--- config.mk ---
export PLATFORM = ihp-sg13g2
export DESIGN_NAME = lfsr_gen
export DESIGN_NICKNAME = d
export VERILOG_FILES = /design/src/rtl/lfsr_gen.sv
export SDC_FILE = /design/constraint.sdc
export NUM_CORES = 1
export LEC_CHECK = 0
export BUFFER_PORTS_ARGS = -buffer_cell sg13g2_buf_4
export CORE_MARGIN = 22
export CORE_UTILIZATION = 40
export CTS_BUF_LIST = sg13g2_buf_8
export CTS_CLUSTER_SIZE = 6
export DETAILED_ROUTE_END_ITERATION = 10
export GPL_TIMING_DRIVEN = 0
export PLACE_DENSITY = 0.7
export SYNTH_ARGS = -nofsm -noshare
export SYNTH_HDL_FRONTEND = slang
export SYNTH_SLANG_ARGS = --single-unit
--- constraint.sdc ---
create_clock -name clk -period 1.8 [get_ports clk]
set_input_delay 0.18 -clock clk [delete_from_list [all_inputs] [get_ports clk]]
set_output_delay 0.18 -clock clk [all_outputs]
set_load 0.02 [all_outputs]
--- src/rtl/lfsr_gen.sv ---
// lfsr_gen: parametrised LFSR with run-time Fibonacci/Galois selection,
// seed load, step enable, all-zero lock-up recovery and period measurement
// against the most recently loaded (or recovered) seed.
module lfsr_gen #(
  parameter int             N          = 26,
  parameter logic [N-1:0]   TAPS       = N'(26'h2000023),
  parameter logic [N-1:0]   RESET_SEED = N'(1),
  parameter logic [N-1:0]   RESEED     = N'(1)
) (
  input  logic         clk,
  input  logic         r,
  input  logic         en,
  input  logic         load,
  input  logic [N-1:0] seed,
  input  logic         mode,
  output logic [N-1:0] q,
  output logic [N-1:0] qbar,
  output logic         bit_out,
  output logic         lockup,
  output logic         wrap,
  output logic [N-1:0] step_count,
  output logic [N-1:0] period,
  output logic         period_valid
);

  logic [N-1:0] ref_seed;
  logic         fb;
  logic [N-1:0] fib_nxt;
  logic [N-1:0] gal_nxt;
  logic [N-1:0] step_nxt;
  logic         hit;

  // Candidate next state for both forms; mode picks one every enabled step
  always_comb begin
    fb       = ^(q & TAPS);
    fib_nxt  = {q[N-2:0], fb};
    gal_nxt  = {q[N-2:0], 1'b0} ^ (q[N-1] ? TAPS : '0);
    step_nxt = mode ? gal_nxt : fib_nxt;
    hit      = (step_nxt == ref_seed);
  end

  assign qbar    = ~q;
  assign bit_out = q[N-1];

  // Register state, reference seed, step counter and period measurement
  always_ff @(posedge clk or negedge r) begin
    if (!r) begin
      q            <= RESET_SEED;
      ref_seed     <= RESET_SEED;
      step_count   <= '0;
      period       <= '0;
      period_valid <= 1'b0;
      lockup       <= 1'b0;
      wrap         <= 1'b0;
    end else begin
      lockup <= 1'b0;
      wrap   <= 1'b0;
      if (load) begin
        q          <= seed;
        ref_seed   <= seed;
        step_count <= '0;
      end else if (en) begin
        if (q == '0) begin
          // All-zero is a fixed point of both forms; restart from RESEED
          // and measure the period from there.
          q          <= RESEED;
          ref_seed   <= RESEED;
          step_count <= '0;
          lockup     <= 1'b1;
        end else begin
          q <= step_nxt;
          if (hit) begin
            wrap         <= 1'b1;
            period       <= step_count + N'(1);
            period_valid <= 1'b1;
            step_count   <= '0;
          end else begin
            step_count <= step_count + N'(1);
          end
        end
      end
    end
  end

endmodule
==> out/metrics.csv <==
metric;value;unit
drive_above_1_share;27.31;%
grt_usage;8.157;%
r2r-start;q[5];
holdPathEnd;q[0];
cts_made_buffers;17;
fp.coreArea;26680;um2
clock_latency;0.24;ns
die_width;208.3;um
cp_common_cell;buf_8;
fmax;0.5838;GHz
rows;43;
crit_path_max_fanout;8;
avgSynthCellArea;17.79;um2
drt_iter0_markers;335;
drtAntennaViolNets;0;
crit_slowest_cell;dfrbpq_2;
synth_largest_area_cell;dfrbpq_1;
cts_hold_buf;0;
crit_family;simple AND/OR/NAND/NOR gates;
clockBufferDepth;2;
synth_commonest_cells;dfrbpq_1, inv_1, nand2_1;
tap_cells;0;
slew_headroom;86.22;%
finalInstanceArea;13760;um2
clock-root-buffer;buf_8;
final_util;51.58;%
comb_power_share;13.5;%
instances_no_fill;824;
dp_cells;789;
drcViolationCount;0;
synth_most_common_cell;dfrbpq_1;
timing.final.crit_share;95.16;%
antenna_found_initial;0;
arrival;1.83;ns
min_path_cells;2;
synth_cell_types;34;
fillCellCount;1481;
synthesis.nets;638;
hp-start;seed[0];
p_clk_share;23.6;%
place_area;13100;um2
fin_tns_setup;0;ns
synth_top_area_share;48.56;%
dr_wl_metal3;11510;um
cp_num_buf_inv;5;
cp_cell_sequence;xor2_1 -> or4_1 -> nor4_2 -> and4_1 -> buf_8 -> nand2_2 -> buf_8 -> buf_8 -> buf_8 -> buf_8 -> mux2_1;
via_per_inst;6.336;
multi_input_area;4460;um2
setup_viol_count_final;0;
violations;max-fanout violations;
synth_cells;607;
switching_share;19.36;%
grt-ovfl-total;0;
min_period;1.713;ns
cap_violations;0;
yosys_warnings;1;
grt_max_degree;17;
critPathMaxStageDelay;0.22;ns
power_switching;1.048;mW
dieArea;43380;um2
die_y;208.3;um
grt_pass1_wl;39630;um
synth-seq-cells;107;
hold_viol_final;0;
peakVddDrop;0.004292;V
tightest_slew;0.3455;ns
cts_tree;done;
start_util;40.46;%
preCtsSetupSlack;-0.4947;ns
drtPass1Iterations;5;
area_growth;27.48;%
fin_nets;852;
start_kind;flop;
internal_power;4.366;mW
worst_slack;0.08709;ns
numClockSinks;107;
rr_worst_depth;11;
gp_congestion;0.5834;
register_area;5255;um2
maxSlewViolCount;0;
netlist_area;10800;um2
p_leak;915.2;nW
avgRoutedWirePerCell;32.37;um
wirelength;26670;um
drt-metal2-wl;13840;um
htree_levels;4;
io_buffers;136;
power_density;393.5;nW/um2
seq_area_frac_synth;48.56;%
grt_pass1_vias;5312;
clkTransAtPathRegs;0.03;ns
critPathKind;reg -> reg;
vias;5221;
metal4_length;1298;um
antenna_cells;0;
rrSetupSlack;0.09;ns
finalClockSkew;0.006856;ns
status;complete, but fails checks;
worstSetupEndpointType;flop;
place_hpwl;21430;um
io_pins;139;
hp-class;in -> reg;
cp_data_required_time;1.92;ns
timing.rr.end;period[10];
pwr-share-seq;63.0;%
fanout_violations;1;
yosys-top-cells-area;dfrbpq_1, mux2_1, xnor2_1, nand2_1, nand4_1;
synth_ff_type;dfrbpq_1;
==> metrics by stage <==
step | total power [mW] | hold slack (ns)
6_report | 5.415 | 0.09550
3_5_place_dp | 4.143 | 0.2874
5_1_grt | 5.578 | 0.07434
3_3_place_gp | 4.104 | 0.2792
4_1_cts | 5.426 | 0.07801
2_1_floorplan | 3.781 | 0.2578
==> what timing repair did <==
action	in CTS	in global routing
setup endpoints to repair	41	51
pin swaps	7	14
setup buffers	6	7
gates resized for setup	11	18
==> how the worst max path moves through the flow <==
stage,start,end,slack [ns],depth (start not counted)
after floorplan,q[1],period[10],0.31,10
after global placement,q[15],period[19],0.11,8
after detailed placement,q[15],period[23],-0.49,10
after CTS,q[1],period[10],0.002,12
after global routing,q[25],step_count[2],-0.0009,11
final,q[5],period[10],0.09,11
==> power groups by stage <==
stage	sequential [mW]	clock (mW)	combinational [mW]
3_3_place_gp	3.43	0	0.672
2_1_floorplan	3.45	0	0.334
6_report	3.41	1.28	0.729
4_1_cts	3.40	1.30	0.716
3_5_place_dp	3.43	0	0.709
5_1_grt	3.42	1.38	0.786
==> sequential cells by signal (all words and copies together) (netlist names) <==
signal        count
ref_seed         26
q                26
wrap              1
lockup            1
period_valid      1
step_count       26
period           26
==> layer usage <==
layer	part of all wire [%]	track usage, %
Metal5	0.097	0
Metal4	4.9	0.3004
Metal3	43	12.34
Metal2	52	21.00
==> layout make-up <==
class / instances / share of cell area (%)
repair buffers: 195 / 17.97
inverters: 66 / 2.610
multi-input cells: 377 / 32.41
clock buffers: 17 / 2.914
clock inverters: 5 / 0.1978
flip-flops and latches: 107 / 38.18
plain buffers: 57 / 5.722
==> placed cells by master (no fill, tap or decap), types with 21 or more instances in the layout <==
cell type,n
a22oi_1,26
buf_1,69
buf_4,146
buf_8,38
dfrbpq_1,100
inv_1,71
mux2_1,46
nand2_1,62
nand3_1,31
nand4_1,40
o21ai_1,32
or4_1,21
xnor2_1,45
==> cell families (layout without fill, tap and decap cells) <==
family,count (synthesis),count (layout),share of synthesized area (%)
AOI/OAI and AO/OA,64,64,5.907
xor gates and xnor gates,59,59,7.933
and+or+nand+nor,207,207,19.20
DFF,107,107,48.56
buffers and inverters,123,340,10.49
muxes,47,47,7.917
Power figures use the tool's default switching activity.
